The PDK used here is IHP SG13G2 with a modified .lib file: the timing, capacitance and power values were changed, while the .lef, .gds and wire RC files are unchanged. All results below are for the modified .lib, and differ from what the original PDK gives.

### src/rtl/quadrature_gen.sv
// Quadrature A/B generator: walks a Gray-coded two-phase output toward a loaded
// target position, one edge per programmable interval, shortest path with wrap.
module quadrature_gen #(
    parameter int WIDTH     = 8,
    parameter int DIV_WIDTH = 16
) (
    input  logic                 clk,
    input  logic                 reset,
    input  logic [WIDTH-1:0]     target,
    input  logic [DIV_WIDTH-1:0] period,
    input  logic                 load,
    output logic                 a,
    output logic                 b,
    output logic [WIDTH-1:0]     position,
    output logic                 busy,
    output logic                 done
);

    typedef enum logic {IDLE, RUN} state_t;

    state_t               state_q, state_d;
    logic [1:0]           p_q, p_d;
    logic                 half_q, half_d;
    logic                 dir_q, dir_d;
    logic [WIDTH-1:0]     pos_d;
    logic [WIDTH-1:0]     tgt_q, tgt_d;
    logic [DIV_WIDTH-1:0] div_q, div_d;
    logic [DIV_WIDTH-1:0] interval_m1;
    logic                 done_d;
    logic                 a_d, b_d;
    logic [WIDTH-1:0]     diff;
    logic                 step_up;
    logic                 tick;

    assign diff        = tgt_q - position;
    // A half-finished step always completes in the direction it started.
    assign step_up     = half_q ? dir_q : ~diff[WIDTH-1];
    assign interval_m1 = (period == '0) ? '0 : period - DIV_WIDTH'(1);
    // >= rather than == so a shortened period takes effect at the next compare.
    assign tick        = (div_q >= interval_m1);
    assign busy        = (state_q == RUN);

    always_comb begin
        // NOTE: every combinational output gets a default first so no latch is inferred.
        state_d = state_q;
        p_d     = p_q;
        half_d  = half_q;
        dir_d   = dir_q;
        pos_d   = position;
        tgt_d   = load ? target : tgt_q;
        div_d   = div_q;
        done_d  = 1'b0;

        case (state_q)
            IDLE: begin
                div_d = '0;
                if (diff != '0 && !half_q) state_d = RUN;
            end
            RUN: begin
                if (!half_q && diff == '0) begin
                    // Retargeted onto the current position at a step boundary.
                    state_d = IDLE;
                    div_d   = '0;
                    done_d  = 1'b1;
                end else if (tick) begin
                    div_d  = '0;
                    dir_d  = step_up;
                    p_d    = step_up ? p_q + 2'd1 : p_q - 2'd1;
                    half_d = ~half_q;
                    if (half_q) begin
                        pos_d = step_up ? position + WIDTH'(1) : position - WIDTH'(1);
                        if (pos_d == tgt_q) begin
                            state_d = IDLE;
                            done_d  = 1'b1;
                        end
                    end
                end else begin
                    div_d = div_q + DIV_WIDTH'(1);
                end
            end
            default: state_d = IDLE;
        endcase

        a_d = (p_d == 2'd1) || (p_d == 2'd2);
        b_d = p_d[1];
    end

    // NOTE: state registers use non-blocking assignments so all flops update together.
    always_ff @(posedge clk or negedge reset) begin
        if (!reset) begin
            state_q  <= IDLE;
            p_q      <= 2'd0;
            half_q   <= 1'b0;
            dir_q    <= 1'b0;
            position <= '0;
            tgt_q    <= '0;
            div_q    <= '0;
            done     <= 1'b0;
            a        <= 1'b0;
            b        <= 1'b0;
        end else begin
            state_q  <= state_d;
            p_q      <= p_d;
            half_q   <= half_d;
            dir_q    <= dir_d;
            position <= pos_d;
            tgt_q    <= tgt_d;
            div_q    <= div_d;
            done     <= done_d;
            a        <= a_d;
            b        <= b_d;
        end
    end

endmodule

### config.mk
export PLATFORM = ihp-sg13g2
export DESIGN_NAME = quadrature_gen
export DESIGN_NICKNAME = d
export VERILOG_FILES = /design/src/rtl/quadrature_gen.sv
export SDC_FILE = /design/constraint.sdc
export NUM_CORES = 1
export LEC_CHECK = 0
export BUFFER_PORTS_ARGS = -buffer_cell sg13g2_buf_4
export CORE_MARGIN = 18
export CORE_UTILIZATION = 60
export CTS_BUF_LIST = sg13g2_buf_2 sg13g2_buf_4 sg13g2_buf_8
export CTS_CLUSTER_DIAMETER = 100
export DETAILED_ROUTE_END_ITERATION = 10
export LIB_FILES = /design/modified/sg13g2_stdcell_typ_1p20V_25C.lib
export PLACE_DENSITY = 0.85
export SETUP_SLACK_MARGIN = 0.2
export SKIP_CTS_REPAIR_TIMING = 1
export SLEW_MARGIN = 0
export SYNTH_ARGS = -nofsm -noshare
export SYNTH_HDL_FRONTEND = slang
export SYNTH_SLANG_ARGS = --single-unit
export TNS_END_PERCENT = 50
### constraint.sdc
create_clock -name clk -period 2.9 [get_ports clk]
set_input_delay 0.435 -clock clk [delete_from_list [all_inputs] [get_ports clk]]
set_output_delay 0.435 -clock clk [all_outputs]
set_load 0.02 [all_outputs]
### ihp-sg13g2_excerpts/config.mk
# Excerpt of ihp-sg13g2/config.mk
# The design's config.mk overrides what is set with ?=.
export DONT_USE_CELLS += \
sg13g2_lgcp_1 \
sg13g2_sighold \
sg13g2_slgcp_1 \
sg13g2_dfrbp_2
export IO_PLACER_V ?= Metal2
export IO_PLACER_H ?= Metal3
export MIN_ROUTING_LAYER    ?= Metal2
export MAX_ROUTING_LAYER    ?= Metal5
### ihp-sg13g2_excerpts/tech.lef
# Excerpt of ihp-sg13g2/lef/sg13g2_tech.lef
LAYER Metal1
  TYPE ROUTING ;
  DIRECTION HORIZONTAL ;
  PITCH 0.42 ;
  WIDTH 0.16 ;
END Metal1
LAYER Metal2
  TYPE ROUTING ;
  DIRECTION VERTICAL ;
  PITCH 0.48 ;
  WIDTH 0.20 ;
END Metal2
LAYER Metal3
  TYPE ROUTING ;
  DIRECTION HORIZONTAL ;
  PITCH 0.42 ;
  WIDTH 0.20 ;
END Metal3
LAYER Metal4
  TYPE ROUTING ;
  DIRECTION VERTICAL ;
  PITCH 0.48 ;
  WIDTH 0.20 ;
END Metal4
LAYER Metal5
  TYPE ROUTING ;
  DIRECTION HORIZONTAL ;
  PITCH 0.42 ;
  WIDTH 0.20 ;
END Metal5
# Excerpt of ihp-sg13g2/lef/sg13g2_stdcell.lef
SITE CoreSite
  CLASS CORE ;
  SIZE 0.48 BY 3.78 ;
END CoreSite
### ihp-sg13g2_excerpts/setRC.tcl
# Excerpt of ihp-sg13g2/setRC.tcl
# kohm/um and pF/um, for estimates until the routed wires are extracted.
set_layer_rc -layer Metal2 -resistance 2.53519E-03 -capacitance 1.69121E-04
set_layer_rc -layer Metal3 -resistance 1.54329E-03 -capacitance 1.82832E-04
set_layer_rc -layer Metal4 -resistance 6.31424E-04 -capacitance 1.66454E-04
set_layer_rc -layer Metal5 -resistance 6.84051E-04 -capacitance 8.57431E-05
set_wire_rc -signal -resistance 2.07259E-03 -capacitance 1.73072E-04
set_wire_rc -clock -resistance 2.48603E-03 -capacitance 1.44812E-04
### ihp-sg13g2_excerpts/modified/cells.lib
/* Modified .lib (not the original IHP SG13G2 values) */
/* Excerpt of the modified library that the flow read. Cells: for some kinds of gate, the type with
   the most total area after synthesis (run 1). Some cells of the worst setup path after synthesis
   (run 1) are included. Delay tables are given for some arcs of that path, cut to the rows and
   columns near its slews and loads. Of an arc's conditions, only those that set its delay on the
   path are kept. The other tables are samples, cut to their first index points. Everything else is
   left out. */
/* /design/modified/sg13g2_stdcell_typ_1p20V_25C.lib (modified) */
library (sg13g2_stdcell_typ_1p20V_25C) {
  delay_model : table_lookup;
  capacitive_load_unit (1,pf);
  leakage_power_unit : "1pW";
  time_unit : "1ns";
  voltage_unit : "1V";
  nom_voltage : 1.2;
  power_lut_template (POWER_7x7ds1) {
    variable_1 : input_transition_time;
    variable_2 : total_output_net_capacitance;
  }
  lu_table_template (TIMING_DELAY_7x7ds1) {
    variable_1 : input_net_transition;
    variable_2 : total_output_net_capacitance;
  }
  power_lut_template (passive_POWER_7x1ds1) {
    variable_1 : input_transition_time;
  }
  cell (sg13g2_a221oi_1) {
    area : 14.5152;
    cell_leakage_power : 194.163;
    pin (Y) {
      direction : "output";
      function : "!((A1*A2)+(B1*B2)+C1)";
      timing () {
        related_pin : "A2";
        timing_sense : negative_unate;
        timing_type : combinational;
        when : "(A1 * B1 * !B2 * !C1)";
        cell_rise (TIMING_DELAY_7x7ds1) {
          index_1 ("0.0186, 0.0966");
          index_2 ("0.001, 0.0234, 0.039");
          values ( \
            "0.104386, 0.280086, 0.400848", \
            "0.131021, 0.307827, 0.428771" \
          );
        }
      }
    }
    pin (A1) {
      direction : "input";
      capacitance : 0.00427183;
    }
    pin (A2) {
      direction : "input";
      capacitance : 0.00432356;
    }
    pin (B1) {
      direction : "input";
      capacitance : 0.00421132;
    }
    pin (B2) {
      direction : "input";
      capacitance : 0.00434965;
    }
    pin (C1) {
      direction : "input";
      capacitance : 0.0041125;
    }
  }
  cell (sg13g2_and2_1) {
    area : 9.072;
    cell_leakage_power : 138.986;
    pin (X) {
      direction : "output";
      function : "(A*B)";
      timing () {
        related_pin : "A";
        timing_sense : positive_unate;
        timing_type : combinational;
        cell_rise (TIMING_DELAY_7x7ds1) {
          index_1 ("0.0186, 0.0966");
          index_2 ("0.001, 0.0234, 0.039");
          values ( \
            "0.0397785, 0.0810492, 0.107271", \
            "0.0590923, 0.100947, 0.127123" \
          );
        }
      }
    }
    pin (A) {
      direction : "input";
      capacitance : 0.00251713;
    }
    pin (B) {
      direction : "input";
      capacitance : 0.00251076;
    }
  }
  cell (sg13g2_buf_2) {
    area : 9.072;
    cell_leakage_power : 118.004;
    pin (X) {
      direction : "output";
      function : "A";
    }
    pin (A) {
      direction : "input";
      capacitance : 0.00295976;
    }
  }
  cell (sg13g2_buf_4) {
    area : 14.5152;
    pin (X) {
      direction : "output";
      function : "A";
      timing () {
        related_pin : "A";
        timing_sense : positive_unate;
        timing_type : combinational;
        cell_rise (TIMING_DELAY_7x7ds1) {
          index_1 ("0.0186, 0.0966");
          index_2 ("0.001, 0.0936");
          values ( \
            "0.0517298, 0.106925", \
            "0.0821703, 0.138228" \
          );
        }
      }
    }
    pin (A) {
      direction : "input";
      capacitance : 0.00418343;
    }
  }
  cell (sg13g2_dfrbpq_1) {
    area : 48.9888;
    cell_leakage_power : 321.625;
    pin (Q) {
      direction : "output";
      function : "IQ";
      timing () {
        related_pin : "CLK";
        timing_sense : non_unate;
        timing_type : rising_edge;
        cell_rise (TIMING_DELAY_7x7ds1) {
          index_1 ("0.0186, 0.0966, 0.174");
          index_2 ("0.001, 0.0234, 0.039");
          values ( \
            "0.173506, 0.245927, 0.294008", \
            "0.21521, 0.288269, 0.336479", \
            "0.243703, 0.316628, 0.364825" \
          );
        }
      }
    }
    pin (CLK) {
      direction : "input";
      capacitance : 0.00354519;
      internal_power () {
        rise_power (passive_POWER_7x1ds1) {
          index_1 ("0.0186, 0.0966, 0.174");
          values ( \
            "0.00872697, 0.0084218, 0.00844265" \
          );
        }
      }
    }
    pin (D) {
      direction : "input";
      capacitance : 0.00181711;
    }
    pin (RESET_B) {
      direction : "input";
      capacitance : 0.00651092;
    }
    ff (IQ,IQN) {
      clear : "RESET_B'";
      clocked_on : "CLK";
      next_state : "D";
    }
  }
  cell (sg13g2_inv_1) {
    area : 5.4432;
    cell_leakage_power : 44.1022;
    pin (Y) {
      direction : "output";
      function : "!(A)";
      timing () {
        related_pin : "A";
        timing_sense : negative_unate;
        timing_type : combinational;
        cell_rise (TIMING_DELAY_7x7ds1) {
          index_1 ("0.0186, 0.0966");
          index_2 ("0.001, 0.0234, 0.039");
          values ( \
            "0.0162461, 0.0670686, 0.101228", \
            "0.0314684, 0.100629, 0.13615" \
          );
        }
      }
    }
    pin (A) {
      direction : "input";
      capacitance : 0.00375636;
    }
  }
  cell (sg13g2_mux2_1) {
    area : 18.144;
    cell_leakage_power : 177.364;
    pin (X) {
      direction : "output";
      function : "(!S*A0)+(S*A1)";
      timing () {
        related_pin : "A0";
        timing_sense : positive_unate;
        timing_type : combinational;
        cell_rise (TIMING_DELAY_7x7ds1) {
          index_1 ("0.0186, 0.0966, 0.174");
          index_2 ("0.001, 0.0234");
          values ( \
            "0.0598771, 0.1134", \
            "0.0867929, 0.140568", \
            "0.105109, 0.159561" \
          );
        }
      }
    }
    pin (A0) {
      direction : "input";
      capacitance : 0.00294738;
    }
    pin (A1) {
      direction : "input";
      capacitance : 0.00305769;
    }
    pin (S) {
      direction : "input";
      capacitance : 0.00535333;
    }
  }
  cell (sg13g2_nand2_1) {
    area : 7.2576;
    cell_leakage_power : 57.6844;
    pin (Y) {
      direction : "output";
      function : "!(A*B)";
    }
    pin (A) {
      direction : "input";
      capacitance : 0.00303023;
    }
    pin (B) {
      direction : "input";
      capacitance : 0.00312703;
    }
  }
  cell (sg13g2_nand3_1) {
    area : 9.072;
    pin (Y) {
      direction : "output";
      function : "!(A*B*C)";
      timing () {
        related_pin : "B";
        timing_sense : negative_unate;
        timing_type : combinational;
        cell_fall (TIMING_DELAY_7x7ds1) {
          index_1 ("0.0186, 0.0966, 0.174");
          index_2 ("0.001, 0.0234");
          values ( \
            "0.0533148, 0.188643", \
            "0.0793009, 0.223065", \
            "0.0964369, 0.254611" \
          );
        }
      }
    }
    pin (A) {
      direction : "input";
      capacitance : 0.00302376;
    }
    pin (B) {
      direction : "input";
      capacitance : 0.00315996;
    }
    pin (C) {
      direction : "input";
      capacitance : 0.00312813;
    }
  }
  cell (sg13g2_nor2b_1) {
    area : 9.072;
    cell_leakage_power : 174.546;
    pin (Y) {
      direction : "output";
      function : "!(A+!B_N)";
    }
    pin (A) {
      direction : "input";
      capacitance : 0.00409287;
    }
    pin (B_N) {
      direction : "input";
      capacitance : 0.0031723;
    }
  }
  cell (sg13g2_nor4_2) {
    area : 21.7728;
    pin (Y) {
      direction : "output";
      function : "!(A+B+C+D)";
      timing () {
        related_pin : "A";
        timing_sense : negative_unate;
        timing_type : combinational;
        cell_rise (TIMING_DELAY_7x7ds1) {
          index_1 ("0.0186, 0.0966, 0.174");
          index_2 ("0.001, 0.0468");
          values ( \
            "0.0967475, 0.335919", \
            "0.118894, 0.358544", \
            "0.133383, 0.375539" \
          );
        }
      }
    }
    pin (A) {
      direction : "input";
      capacitance : 0.00806243;
    }
    pin (B) {
      direction : "input";
      capacitance : 0.00800402;
    }
    pin (C) {
      direction : "input";
      capacitance : 0.00794088;
    }
    pin (D) {
      direction : "input";
      capacitance : 0.00774756;
    }
  }
  cell (sg13g2_o21ai_1) {
    area : 9.072;
    cell_leakage_power : 92.4472;
    pin (Y) {
      direction : "output";
      function : "!((A1+A2)*B1)";
      timing () {
        related_pin : "A2";
        timing_sense : negative_unate;
        timing_type : combinational;
        cell_fall (TIMING_DELAY_7x7ds1) {
          index_1 ("0.0186, 0.0966, 0.174");
          index_2 ("0.001, 0.0234, 0.039");
          values ( \
            "0.0314579, 0.106938, 0.158288", \
            "0.0500525, 0.134993, 0.187006", \
            "0.060217, 0.158122, 0.2126" \
          );
        }
      }
      internal_power () {
        related_pin : "B1";
        rise_power (POWER_7x7ds1) {
          index_1 ("0.0186, 0.0966, 0.174");
          index_2 ("0.001, 0.0234, 0.039");
          values ( \
            "0.00170888, 0.00222709, 0.0022194", \
            "0.00155412, 0.00198893, 0.00202825", \
            "0.00170374, 0.00184296, 0.00198055" \
          );
        }
      }
    }
    pin (A1) {
      direction : "input";
      capacitance : 0.00492246;
    }
    pin (A2) {
      direction : "input";
      capacitance : 0.00487728;
    }
    pin (B1) {
      direction : "input";
      capacitance : 0.00468606;
    }
  }
  cell (sg13g2_or2_1) {
    area : 9.072;
    cell_leakage_power : 108.001;
    pin (X) {
      direction : "output";
      function : "(A+B)";
      timing () {
        related_pin : "A";
        timing_sense : positive_unate;
        timing_type : combinational;
        cell_rise (TIMING_DELAY_7x7ds1) {
          index_1 ("0.0186, 0.0966");
          index_2 ("0.001, 0.0234, 0.039");
          values ( \
            "0.0383294, 0.0831919, 0.112726", \
            "0.0636007, 0.108819, 0.13839" \
          );
        }
      }
    }
    pin (A) {
      direction : "input";
      capacitance : 0.00266625;
    }
    pin (B) {
      direction : "input";
      capacitance : 0.00248089;
    }
  }
  cell (sg13g2_xnor2_1) {
    area : 14.5152;
    cell_leakage_power : 194.767;
    pin (Y) {
      direction : "output";
      function : "!(A^B)";
      timing () {
        related_pin : "B";
        timing_sense : positive_unate;
        timing_type : combinational;
        when : "A";
        cell_fall (TIMING_DELAY_7x7ds1) {
          index_1 ("0.0186, 0.0966");
          index_2 ("0.001, 0.0234");
          values ( \
            "0.0661847, 0.150135", \
            "0.0956414, 0.181811" \
          );
        }
      }
      internal_power () {
        related_pin : "B";
        rise_power (POWER_7x7ds1) {
          index_1 ("0.0186, 0.0966");
          index_2 ("0.001, 0.0234, 0.039");
          values ( \
            "0.00914786, 0.00910984, 0.0089023", \
            "0.00876009, 0.00894139, 0.00889733" \
          );
        }
      }
    }
    pin (A) {
      direction : "input";
      capacitance : 0.00657749;
    }
    pin (B) {
      direction : "input";
      capacitance : 0.00595332;
    }
  }
}
(results with the modified .lib)
### Word level (Yosys, flattened, before mapping)

Index checks and enable logic that the tools add are counted.

| storage, ports and cells | value |
|---|---|
| register bits after elaboration | 40 |
| latch bits | 0 |
| bits in writable memories | 0 |
| ROM bits | 0 |
| bits of input ports | 27 |
| output and inout bits | 12 |
| logic and storage cells | 55 |
| memories kept | 0 |

| operators by class | value |
|---|---|
| add/subtract/negate cells | 7 |
| $mul | 0 |
| div/mod/pow operators | 0 |
| magnitude comparators | 1 |
| equality and inequality tests | 3 |
| shift-type cells | 0 |
| mux-type cells | 21 |
| bitwise operators | 4 |
| reduce and logical (&&, ||, !) cells | 9 |

Operator list:

| operator | number |
|---|---|
| two-way mux 16 bit | 3 |
| case mux 16 bit (2 select lines) | 1 |
| adder 16 x 1 -> 16 bit, second input constant | 1 |
| >= comparator 16 bit | 1 |
| logical NOT 16 bit | 1 |
| subtractor 16 x 1 -> 16 bit, second input constant | 1 |
| two-way mux 1 bit | 11 |
| adder 8 x 1 -> 8 bit, second input constant | 1 |
| == test 8 bit | 1 |
| logical NOT 8 bit | 1 |
| two-way mux 2 bit | 4 |
| two-way mux 8 bit | 1 |
| nonzero test 8 bit | 1 |
| subtractor 8 x 1 -> 8 bit, second input constant | 1 |
| subtractor 8 bit | 1 |
| NOT 1 bit | 4 |
| AND reduction 4 bit | 1 |
| AND reduction 3 bit | 1 |
| adder 2 x 1 -> 2 bit, second input constant | 1 |
| == test 2 x 1 -> 1 bit, second input constant | 1 |
| == test 2 bit, second input constant | 1 |
| logical AND 1 bit | 2 |
| case mux 1 bit (2 select lines) | 1 |
| subtractor 2 x 1 -> 2 bit, second input constant | 1 |
| other kinds (2) | 2 |

### Depth between registers and ports, before layout

Gate-level depths: netlist (run 1).

| depth | value |
|---|---|
| word-level depth | 10 |
| gate-level depth with buffers | 14 |
| depth with buffers taken out | 10 |

### Worst setup path before layout (run 1)

OpenSTA, ideal clock, no wires.

| timing path | value |
|---|---|
| path type | input port to flip-flop |
| start | input period[1] |
| end | register position[7] |
| setup time | 0.140 ns |
| data arrival time | 1.712 ns |
| data required time | 2.760 ns |
| setup slack | 1.048 ns |
| stages | 14 |
| path buffers | 4 |
| path through | buf_4 > nor4_2 > nand3_1 > buf_2 > nor2_2 > o21ai_1 > a221oi_1 > nand3_1 > a21oi_2 > and2_1 > buf_4 > buf_8 > nand3_1 > xnor2_1 |

| on the way | value |
|---|---|
| word-level cells in the longest chain between the ends | 4 |
| elaborated cells on any way between the ends | 5 |
| those cells by class | add/sub: 1; order compare: 1; mux: 1; reduce/logical: 2 |

RTL lines:

| what | RTL line | RTL |
|---|---|---|
| start: declaration | 10 | `input logic [DIV_WIDTH-1:0] period,` |
| subtractor 16 x 1 -> 16 bit / logical NOT 16 bit (equally long branches) | 38 | `assign interval_m1 = (period == '0) ? '0 : period - DIV_WIDTH'(1);` |
| two-way mux 16 bit * | 38 |  |
| >= comparator 16 bit * | 40 | `assign tick = (div_q >= interval_m1);` |
| AND reduction 4 bit (no line) * | - |  |
| end signal: assignment | 106 | `position <= pos_d;` |
| end: declaration | 14 | `output logic [WIDTH-1:0] position,` |

Every way passes the cells marked *; elsewhere a longest branch is shown, timed or not.
A chain may end at the register's enable or synchronous reset.

### Worst setup path in the final report (run 1)

| timing path | value |
|---|---|
| start | input period[1] |
| end | register a |

| on the way | value |
|---|---|
| word-level cells in the longest chain between the ends | 8 |
| elaborated cells on any way between the ends | 10 |
| those cells by class | add/sub: 1; order compare: 1; eq/ne: 2; mux: 4; reduce/logical: 2 |

RTL lines:

| what | RTL line | RTL |
|---|---|---|
| subtractor 16 x 1 -> 16 bit / logical NOT 16 bit (equally long branches) | 38 |  |
| two-way mux 16 bit * | 38 |  |
| >= comparator 16 bit * | 40 |  |
| two-way mux 2 bit * | 65 | `end else if (tick) begin` |
| two-way mux 2 bit * | 60 | `if (!half_q && diff == '0) begin` |
| two-way mux 2 bit * | 54 | `case (state_q)` |
| == test 2 x 1 -> 1 bit / == test 2 bit (equally long branches) | 84 | `a_d = (p_d == 2'd1) \|\| (p_d == 2'd2);` |
| logical OR 1 bit * | 84 |  |
| via a_d | 30 | `logic a_d, b_d;` |
| end signal: assignment | 99 | `a <= 1'b0;` |
| end signal: assignment | 110 | `a <= a_d;` |
| end: declaration | 12 | `output logic a,` |

The timed path passes the listed nets; every way through them passes the cells marked *.

### Use of the excerpt's cells after synthesis (run 1)

Instances and area:

| library cell | number | total area (sq um) |
|---|---|---|
| dfrbpq_1 | 39 | 1,910.6 |
| xnor2_1 | 29 | 420.9 |
| o21ai_1 | 34 | 308.4 |
| mux2_1 | 15 | 272.2 |
| and2_1 | 24 | 217.7 |
| nand2_1 | 30 | 217.7 |
| a221oi_1 | 13 | 188.7 |
| nand3_1 | 19 | 172.4 |
| nor2b_1 | 19 | 172.4 |
| buf_2 | 14 | 127.0 |
| inv_1 | 21 | 114.3 |
| or2_1 | 6 | 54.4 |
| buf_4 | 3 | 43.5 |
| nor4_2 | 2 | 43.5 |
| other types (22) | 142 | 1,460.4 |
| total | 410 | 5,724.2 |

### Worst setup path after synthesis (run 1), arc by arc

OpenSTA, ideal clock, no wires.

| launch | value |
|---|---|
| path type | input port to flip-flop |
| input arrival | 0.4350 ns |

Arc by arc:

| library cell | pins | transitions | input slew (ns) | fanout | output load (pF) | cell delay (ns) |
|---|---|---|---|---|---|---|
| buf_4 | A to X | fall to fall | 0.0000 | 7 | 0.0305 | 0.0540 |
| nor4_2 | A to Y | fall to rise | 0.0273 | 4 | 0.0118 | 0.1558 |
| nand3_1 | A to Y | rise to fall | 0.1402 | 1 | 0.0029 | 0.0921 |
| buf_2 | A to X | fall to fall | 0.0698 | 5 | 0.0256 | 0.0864 |
| nor2_2 | B to Y | fall to rise | 0.0382 | 4 | 0.0170 | 0.0759 |
| o21ai_1 | A2 to Y | rise to fall | 0.0777 | 1 | 0.0042 | 0.0575 |
| a221oi_1 | A2 to Y | fall to rise | 0.0431 | 2 | 0.0077 | 0.1654 |
| nand3_1 | B to Y | rise to fall | 0.1453 | 1 | 0.0084 | 0.1409 |
| a21oi_2 | A1 to Y | fall to rise | 0.1058 | 3 | 0.0115 | 0.0900 |
| and2_1 | A to X | rise to rise | 0.0695 | 1 | 0.0044 | 0.0586 |
| buf_4 | A to X | rise to rise | 0.0200 | 4 | 0.0218 | 0.0646 |
| buf_8 | A to X | rise to rise | 0.0284 | 10 | 0.0403 | 0.0555 |
| nand3_1 | B to Y | rise to fall | 0.0246 | 1 | 0.0059 | 0.0852 |
| xnor2_1 | B to Y | fall to fall | 0.0868 | 1 | 0.0018 | 0.0951 |

| at the end point | value |
|---|---|
| data arrival time | 1.7121 ns |
| data required time | 2.7596 ns |
| setup slack | 1.0475 ns |

(results with the modified .lib)
==> impl_metrics.json, run 1 <==
{
  "critPathKind": "in -> reg",
  "antenna_left": 0,
  "rows": 25,
  "cp_data_arrival_time_ps": 2310,
  "max_stage_delay_ps": 350,
  "grt.overflow.total": 0,
  "syn_inst": 410,
  "ys_ff_latch": 39,
  "synth_fp_nets": 437,
  "syn_area_um2": 5720,
  "drv_fanout": 0,
  "p_switching_uw": 345,
  "die_h_um": 134,
  "whs_ps": 331,
  "crit_path_end_kind": "flop",
  "report.final.hold_viol_count": 0,
  "finalWirelength_mm": 9.37,
  "nets": 467,
  "critPathMostFrequentCell": "nand3_1",
  "cts.path.max_buffers": 2,
  "drive_above_1_share_pct": 12.5,
  "worstMarginPinSlew_ps": 312,
  "grt_max_degree": 9,
  "power.internal_uw": 870,
  "area_growth_syn_to_layout_pct": 7.92,
  "critPathSlowestCell": "nand3_1",
  "path_cells": "buf_4, nor4_2, nand3_1, nor2_2, nand2_1, a221oi_1, nand3_1, a21oi_2, and2_1, buf_1, mux2_1, xor2_1",
  "io-pin-count": 39,
  "synth_warnings": 1,
  "fillers": 480,
  "cts_tree": "built",
  "status": "finished clean",
  "rsz0062_at_grt": "no",
  "dpl.hpwl_mm": 7.52,
  "layout_min_cycle_time_ps": 2290,
  "cts.sinks": 39,
  "power_frac_seq_pct": 57.6,
  "finalSetupViolCount": 0,
  "synth.avg_cell_area_um2": 14.0,
  "relSlewSlack_pct": 87.5,
  "timing.fmax_ghz": 0.437,
  "timing.final.crit_share_pct": 78.9,
  "clkLatencyLatePin_ps": 160,
  "htree_num_levels": 3,
  "p_leak_uw": 0.151,
  "tns_ps": 0,
  "pwr-share-clk_pct": 19.2,
  "dp.cells": 429,
  "die_w_um": 134,
  "vias_per_cell": 6.33,
  "clockRootBuffer": "buf_4",
  "globalplace.congestion": 0.478,
  "coreArea_um2": 9160,
  "final_cells": 439,
  "ys.flop_type": "dfrbpq_1",
  "powerDensity_nw_per_um2": 197,
  "start_util_pct": 62.5,
  "grt_pass1_vias": 2734,
  "synth.distinct_cells": 36,
  "max-cap-violations": 0,
  "grt_pass1_wl_mm": 15.5,
  "diodes": 0,
  "vias": 2781,
  "swShare_pct": 28.4,
  "clock_skew_ps": 4.64,
  "min_path_type": "reg -> reg",
  "drt-initial-drc-count": 265,
  "route.detailed.drc": 0,
  "vdd_ir_drop_max_mv": 1.80,
  "total_power_uw": 1220,
  "required_ps": 2930,
  "clk_pin_slew_ps": 30,
  "dieArea_um2": 17900,
  "port_buffers": 38,
  "critPathMaxFanout": 8,
  "antenna_found_initial": 0,
  "seq_area_frac_synth_pct": 33.4,
  "dr.pass1.iters": 4,
  "pwr-share-comb_pct": 23.3,
  "wl_per_cell_um": 21.3,
  "cts_buffers": 9,
  "taps": 0,
  "grtUsageTotal_pct": 7.38,
  "critPathLaunchType": "primary input",
  "slew_violations": 0
}
[flip-flops by register name, indices dropped and copies added (netlist names)]
signal / count
tgt_q: 8
busy: 1
div_q: 16
b: 1
half_q: 1
done: 1
position: 8
p_q: 1
dir_q: 1
a: 1
[per-stage QoR]
step	setup slack (ps)	instance area (um2)	utilization [%]
4_1_cts	632	6180	67.4
5_1_grt	385	6180	67.4
2_1_floorplan	1050	5720	-
3_5_place_dp	471	6040	65.9
6_report	612	6180	67.4
3_3_place_gp	589	6040	65.9
[path summary, 6_finish.rpt]
path	start	to	slack, ps	cells past startpoint
setup / recovery	period[1]	a	610	12
hold / removal	p_q[0]	p_q[0]	330	1
setup reg to reg	position[4]	done	790	11
hold reg to reg	p_q[0]	p_q[0]	330	1
max in group asynchronous	reset	p_q[0]	2020	3
min in group asynchronous	reset	position[7]	460	1
[critical path, delay by kind of cell]
family	cells	cell delay (ps)
multiplexers	1	150
buffers and inverters	2	210
XOR/XNOR	1	80
AND/OR/NAND/NOR	6	1130
AO/OA/AOI/OAI	2	290
[metal layers]
layer	global-route usage (%)	routed length [um]
Metal5	0	0
Metal4	0	271
Metal3	11.4	3980
Metal2	19.1	5110
[cells in the final DEF, fill, tap and decap left out, types with 6 or more instances in the layout]
cell / Yosys / routed
nand2_1: 30 / 30
mux2_1: 15 / 15
nand2b_1: 18 / 18
dfrbpq_1: 39 / 39
buf_1: 17 / 18
xnor2_1: 29 / 29
a21oi_1: 14 / 14
xor2_1: 9 / 9
inv_1: 21 / 22
nand4_1: 9 / 9
buf_4: 3 / 47
nand3_1: 19 / 19
a22oi_1: 6 / 6
nor3_1: 15 / 15
nor2_1: 21 / 21
o21ai_1: 34 / 34
and2_1: 24 / 24
or2_1: 6 / 6
a221oi_1: 13 / 13
nor2b_1: 19 / 19
a21o_1: 6 / 6
[power groups by stage]
| stage | clock network (uW) | logic (uW) | registers, uW |
|---|---|---|---|
| 2_1_floorplan | 0 | 256 | 666 |
| 3_3_place_gp | 0 | 269 | 700 |
| 3_5_place_dp | 0 | 281 | 704 |
| 4_1_cts | 241 | 283 | 699 |
| 5_1_grt | 261 | 313 | 706 |
| 6_report | 233 | 283 | 699 |
[Yosys cell counts (9+ instances only)]
cell type / n / share of area [%]
dfrbpq_1: 39 / 33
a221oi_1: 13 / 3.3
xnor2_1: 29 / 7.4
nor2b_1: 19 / 3.0
nand2b_1: 18 / 2.9
inv_1: 21 / 2.0
nor2_1: 21 / 2.7
a21oi_1: 14 / 2.2
nand4_1: 9 / 1.7
buf_1: 17 / 2.2
o21ai_1: 34 / 5.4
buf_2: 14 / 2.2
mux2_1: 15 / 4.8
nand2_1: 30 / 3.8
and2_1: 24 / 3.8
nand3_1: 19 / 3.0
xor2_1: 9 / 2.3
nor3_1: 15 / 2.4
[area by class of cell]
class,count,area [um2],share of cell area (%)
multi-input combinational,313,3330,54.0
sequential,39,1910,30.9
timing repair buffer,56,682,11.0
clock buffer,9,131,2.11
inverter,21,114,1.85
clock inverter,1,5.44,0.0881
[cells by family after synthesis]
kind of cell | synth area share [%]
simple gates | 29.9
xor+xnor | 9.64
mux | 5.10
flops | 33.4
compound gates | 13.6
buf+inv | 8.37
Note: power is estimated with default switching activity, not from simulation.
==> run 2: changes to the inputs <==
ABC_AREA = 1   (was not set)
CORE_UTILIZATION = 54   (was 60)
PLACE_DENSITY = 0.82   (was 0.85)
clock period = 2.1 ns   (was 2.9 ns; I/O delays follow)
(results with the modified .lib)
==> impl_metrics.json, run 2 <==
{
  "status": "finished clean",
  "antenna_left": 0,
  "grt_pass1_vias": 2326,
  "min_from": "target[7]",
  "hold_end": "tgt_q[7]",
  "synth.distinct_cells": 30,
  "final_cells": 474,
  "hold_depth": 3,
  "path_cells": "inv_1, a22oi_1, inv_1, o21ai_1, nand2_1, nand2_1, nand2_2, and3_1, nor2b_2, nor2b_2, o21ai_1, nand2_1, nand3_1, and3_2, nand2_2, nand3_1, nand2_2, nand2_2, and3_1, or2_1, nand2_2, buf_1, a21oi_2",
  "start_util_pct": 56.5,
  "layout_setup_ws_ps": 54.5,
  "ys_top_cells_by_area": "dfrbpq_1, nand2_1, xnor2_1, inv_1, nor2_1",
  "grt.overflow.total": 0,
  "powerDensity_nw_per_um2": 273,
  "wl_per_cell_um": 18.4,
  "nets": 502,
  "critPathBufInv": 3,
  "critPathKind": "reg -> reg",
  "slew_violations": 0,
  "drt-initial-drc-count": 118,
  "globalplace.congestion": 0.491,
  "antenna_found_initial": 0,
  "critPathSlowestCell": "dfrbpq_2",
  "synth_top_cells_by_count": "nand2_1, inv_1, dfrbpq_1, nor2_1, xnor2_1",
  "die_h_um": 130,
  "seq_area_frac_synth_pct": 39.8,
  "report.final.hold_viol_count": 0,
  "p_leak_uw": 0.129,
  "ys.flop_type": "dfrbpq_1",
  "cts.sinks": 39,
  "synth_top_area_cell": "dfrbpq_1",
  "critPathTopFamily": "simple AND/OR/NAND/NOR gates",
  "critPathMostFrequentCell": "nand2_2",
  "rows": 24,
  "rr_startpoint": "tgt_q[4]",
  "placed_cell_area_um2": 5530,
  "required_ps": 2130,
  "grt_pass1_wl_mm": 13.0,
  "timing.final.crit_share_pct": 97.4,
  "registers.top_by_ff_count": "div_q",
  "crit_path_end_kind": "flop",
  "max-cap-violations": 0,
  "rr_worst_depth": 23,
  "grt_max_degree": 9,
  "r2r_slack_ps": 50,
  "pre_cts_slack_ps": -69.0,
  "vias": 2564,
  "clock_skew_ps": 3.70,
  "r2r_end": "done",
  "cts_tree": "built",
  "taps": 0,
  "max_stage_delay_ps": 220,
  "synth_fp_nets": 397,
  "yosysMostFrequentCell": "nand2_1",
  "worstMarginPinSlew_ps": 187,
  "clk_pin_slew_ps": 30,
  "largest_reg_flops": 16,
  "htree_num_levels": 3,
  "dr.pass1.iters": 4,
  "dieArea_um2": 17000,
  "timing.fmax_ghz": 0.489,
  "clockRootBuffer": "buf_4",
  "cts_buffers": 9,
  "vias_per_cell": 5.41,
  "fillers": 391,
  "relSlewSlack_pct": 92.5,
  "critPathMaxFanout": 4,
  "ys_ff_latch": 39,
  "tns_ps": 0,
  "area_growth_syn_to_layout_pct": 31.1,
  "route.detailed.drc": 0,
  "clkLatencyLatePin_ps": 170,
  "finalWirelength_mm": 8.73,
  "syn_area_um2": 4800,
  "layout_min_cycle_time_ps": 2050,
  "grtUsageTotal_pct": 6.58,
  "dp.cells": 435,
  "rsz0062_at_grt": "yes",
  "diodes": 0,
  "vdd_ir_drop_max_mv": 2.13,
  "die_w_um": 130,
  "synth_warnings": 1,
  "synth_top_area_share_pct": 39.8,
  "final_common_cell": "nand2_1",
  "finalSetupViolCount": 0,
  "reg_top3": "div_q: 16 flops, position: 8 flops, tgt_q: 8 flops",
  "final_cell_mix": "nand2_1, buf_4, buf_1",
  "dpl.hpwl_mm": 6.46,
  "fin_area_um2": 6290,
  "port_buffers": 38,
  "critPathLaunchType": "flop",
  "drive_above_1_share_pct": 32.1,
  "cts.path.max_buffers": 2,
  "coreArea_um2": 8490,
  "cp-startpoint": "tgt_q[4]",
  "min_path_type": "in -> reg",
  "synth.avg_cell_area_um2": 13.0,
  "syn_inst": 370,
  "drv_fanout": 0,
  "fin_util_pct": 74.1,
  "cp_data_arrival_time_ps": 2080,
  "io-pin-count": 39
}
## run 2: cell count changes in the layout (fill, tap and decap cells not counted), moves of 14 or more
cell      before  now
buf_1         18   47
nand2b_1      18    4
mux2_1        15    1
nor3_2         1   16
nand2_2        0   28
nor3_1        15    1
nand2_1       30   56
nor2b_1       19    1
inv_1         22   44
## run 2: cell families (layout without fill, tap and decap cells)
family,Yosys count,count (layout),share of synthesized area [%]
AND/OR/NAND/NOR,200,200,35.1
AO/OA/AOI/OAI,39,39,7.56
multiplexers,1,1,0.378
XOR/XNOR,29,29,8.77
buffers and inverters,62,166,8.40
flip-flops,39,39,39.8
## run 2: stage by stage
stage          total power [uW]  hold WS (ps)
2_1_floorplan              1180           288
5_1_grt                    1820           279
3_5_place_dp               1300           308
6_report                   1720           294
4_1_cts                    1620           290
3_3_place_gp               1280           298
## run 2: routing by layer
| layer | wire (um) | part of all wire (%) | vias to the layer above | GRT usage (%) |
|---|---|---|---|---|
| Metal5 | 0 | 0 | - | 0 |
| Metal4 | 266 | 3.0 | 0 | 0 |
| Metal3 | 3500 | 40 | 54 | 9.90 |
| Metal2 | 4960 | 57 | 1105 | 17.4 |
| Metal1 | - | - | 1405 | - |
## run 2: worst reg2reg max path: stages (launching register included)
cell and delay [ps]:
dfrbpq_2 220, inv_1 60, a22oi_1 130, inv_1 50, o21ai_1 110, nand2_1 90, nand2_1 60, nand2_2 50
and3_1 60, nor2b_2 110, nor2b_2 50, o21ai_1 120, nand2_1 100, nand3_1 70, and3_2 100, nand2_2 50
nand3_1 80, nand2_2 80, nand2_2 50, and3_1 70, or2_1 50, nand2_2 50, buf_1 60, a21oi_2 40
## run 2: final cells by class
type                       count  area (um2)  share of cell area (%)
clock inverter                 1        5.44                  0.0865
inverter                      55         325                    5.16
timing repair buffer         101        1180                    18.7
multi-input combinational    269        2730                    43.4
clock buffer                   9         131                    2.08
sequential                    39        1930                    30.6
## run 2: worst max path at each step
stage / end / slack (ps) / cells after the start
4_1_cts: busy / 20 / 23
5_1_grt: done / -90 / 24
3_5_place_dp: a / -70 / 24
3_3_place_gp: a / -7 / 24
2_1_floorplan: position[6] / -40 / 28
6_report: done / 50 / 23
## run 2: where the power goes
group          internal [uW]  switching (uW)  total [uW]
logic                    186             266         452
registers                882            60.0         942
clock network            136             190         325
total                   1200             516        1720
==> run 3: changes to the inputs <==
BUFFER_PORTS_ARGS = -buffer_cell sg13g2_buf_1   (was -buffer_cell sg13g2_buf_4)
(results with the modified .lib)
==> impl_metrics.json, run 3 (synthesis results as in run 2) <==
{
  "status": "finished clean",
  "powerDensity_nw_per_um2": 286,
  "clk_pin_slew_ps": 30,
  "largest_reg_flops": 16,
  "finalSetupViolCount": 0,
  "nets": 529,
  "dr.pass1.iters": 4,
  "cts.sinks": 39,
  "p_switching_uw": 561,
  "start_util_pct": 56.5,
  "vdd_ir_drop_max_mv": 3.85,
  "grt_pass1_vias": 2425,
  "wl_per_cell_um": 20.4,
  "clkLatencyLatePin_ps": 170,
  "metal3WireLength_mm": 4.00,
  "power_frac_seq_pct": 53.7,
  "critPathLaunchType": "flop",
  "timing.final.crit_share_pct": 98.1,
  "swShare_pct": 31.7,
  "port_buffers": 38,
  "critPathMaxFanout": 3,
  "die_w_um": 130,
  "globalplace.congestion": 0.508,
  "drive_above_1_share_pct": 20.8,
  "drt-initial-drc-count": 153,
  "total_power_uw": 1770,
  "area_growth_syn_to_layout_pct": 28.7,
  "report.final.hold_viol_count": 0,
  "diodes": 0,
  "antenna_left": 0,
  "fillers": 390,
  "rr_worst_depth": 25,
  "clock_skew_ps": 4.10,
  "clockRootBuffer": "buf_4",
  "grt_pass1_wl_mm": 13.2,
  "grtUsageTotal_pct": 6.67,
  "grt.overflow.total": 0,
  "worstMarginPinSlew_ps": 201,
  "grt_max_degree": 9,
  "p_leak_uw": 0.128,
  "vias_per_cell": 5.52,
  "final_common_cell": "buf_1",
  "max-cap-violations": 0,
  "taps": 0,
  "dpl.hpwl_mm": 6.58,
  "final_cell_mix": "buf_1, nand2_1, inv_1",
  "dieArea_um2": 17000,
  "finalWirelength_mm": 10.2,
  "fin_util_pct": 72.7,
  "wl_metal4_um": 505,
  "slew_violations": 0,
  "coreArea_um2": 8490,
  "reg_top3": "div_q: 16 flops, position: 8 flops, tgt_q: 8 flops",
  "required_ps": 2140,
  "layout_min_cycle_time_ps": 2060,
  "pwr-share-clk_pct": 18.6,
  "min_path_type": "in -> reg",
  "timing.fmax_ghz": 0.486,
  "multi_input_area_um2": 2660,
  "vias": 2767,
  "cts_tree": "built",
  "hold_depth": 3,
  "crit_path_end_kind": "flop",
  "route.detailed.drc": 0,
  "die_h_um": 130,
  "rsz0062_at_grt": "yes",
  "power.internal_uw": 1210,
  "htree_num_levels": 3,
  "io-pin-count": 39,
  "pwr-share-comb_pct": 27.8,
  "registers.top_by_ff_count": "div_q",
  "cts_buffers": 9,
  "register_area_um2": 1930,
  "rows": 24,
  "relSlewSlack_pct": 92.0,
  "critPathKind": "reg -> reg",
  "drv_fanout": 0,
  "metal2_length_mm": 5.71,
  "antenna_found_initial": 0,
  "cp_data_arrival_time_ps": 2100,
  "cts.path.max_buffers": 2
}
==> run 3: cell count changes in the layout (fill, tap and decap cells not counted), sizes merged <==
cell  change
buf      +27
==> run 3: metrics by stage <==
step | instance area, um2 | TNS (ps) | setup WS [ps] | hold slack [ps] | cells
4_1_cts | 5410 | 0 | 6.29 | 287 | 447
3_3_place_gp | 5270 | 0 | 15.7 | 299 | 437
5_1_grt | 6180 | -185 | -81.6 | 284 | 501
6_report | 6180 | 0 | 40.5 | 297 | 501
3_5_place_dp | 5270 | -362 | -64.6 | 307 | 437
2_1_floorplan | 4800 | -189 | -44.4 | 288 | 370
==> run 3: worst paths after layout <==
kind / start / to / slack, ps
setup / recovery: tgt_q[2] / busy / 40
hold reg to reg: half_q / half_q / 320
setup reg to reg: tgt_q[2] / busy / 40
max in group asynchronous: reset / p_q[0] / 1190
hold / removal: target[7] / tgt_q[7] / 300
min in group asynchronous: reset / tgt_q[4] / 380
==> run 3: per-layer routing <==
layer   vias to the layer above  track usage (%)  share of wire [%]
Metal1                     1451                -                  -
Metal2                     1205             17.0                 56
Metal3                      111             10.5                 39
Metal4                        0                0                4.9
Metal5                        -                0                  0
==> run 3: power groups by stage <==
stage	Clock, uW	Combinational [uW]	Sequential [uW]
after floorplan	0	256	927
after global placement	0	339	933
after detailed placement	0	353	937
after CTS	334	356	929
after global routing	370	538	957
final	328	491	950
==> run 3: critical path: stages, from the launching register on <==
cell and delay, ps:
dfrbpq_2 220, buf_2 60, nand2_2 50, nand2_2 40, nand2_1 50, and3_1 50, o21ai_1 120, nand2_2 80
nand2_2 40, nand2_2 50, and3_1 70, nor2b_2 100, nor2b_2 50, o21ai_1 80, buf_2 80, nand2_2 50
nand3_1 60, and3_2 100, nand2_2 60, nand3_1 90, nand3_1 130, and3_1 70, or2_1 80, nand2_2 40
nand3_1 70, nand2_1 40
==> run 3: layout make-up <==
type,count,area share (%)
clock buffers,9,2.12
flip-flops and latches,39,31.2
multi-input cells,269,43.0
clock inverters,1,0.0881
inverters,55,5.29
repair buffers,128,18.3
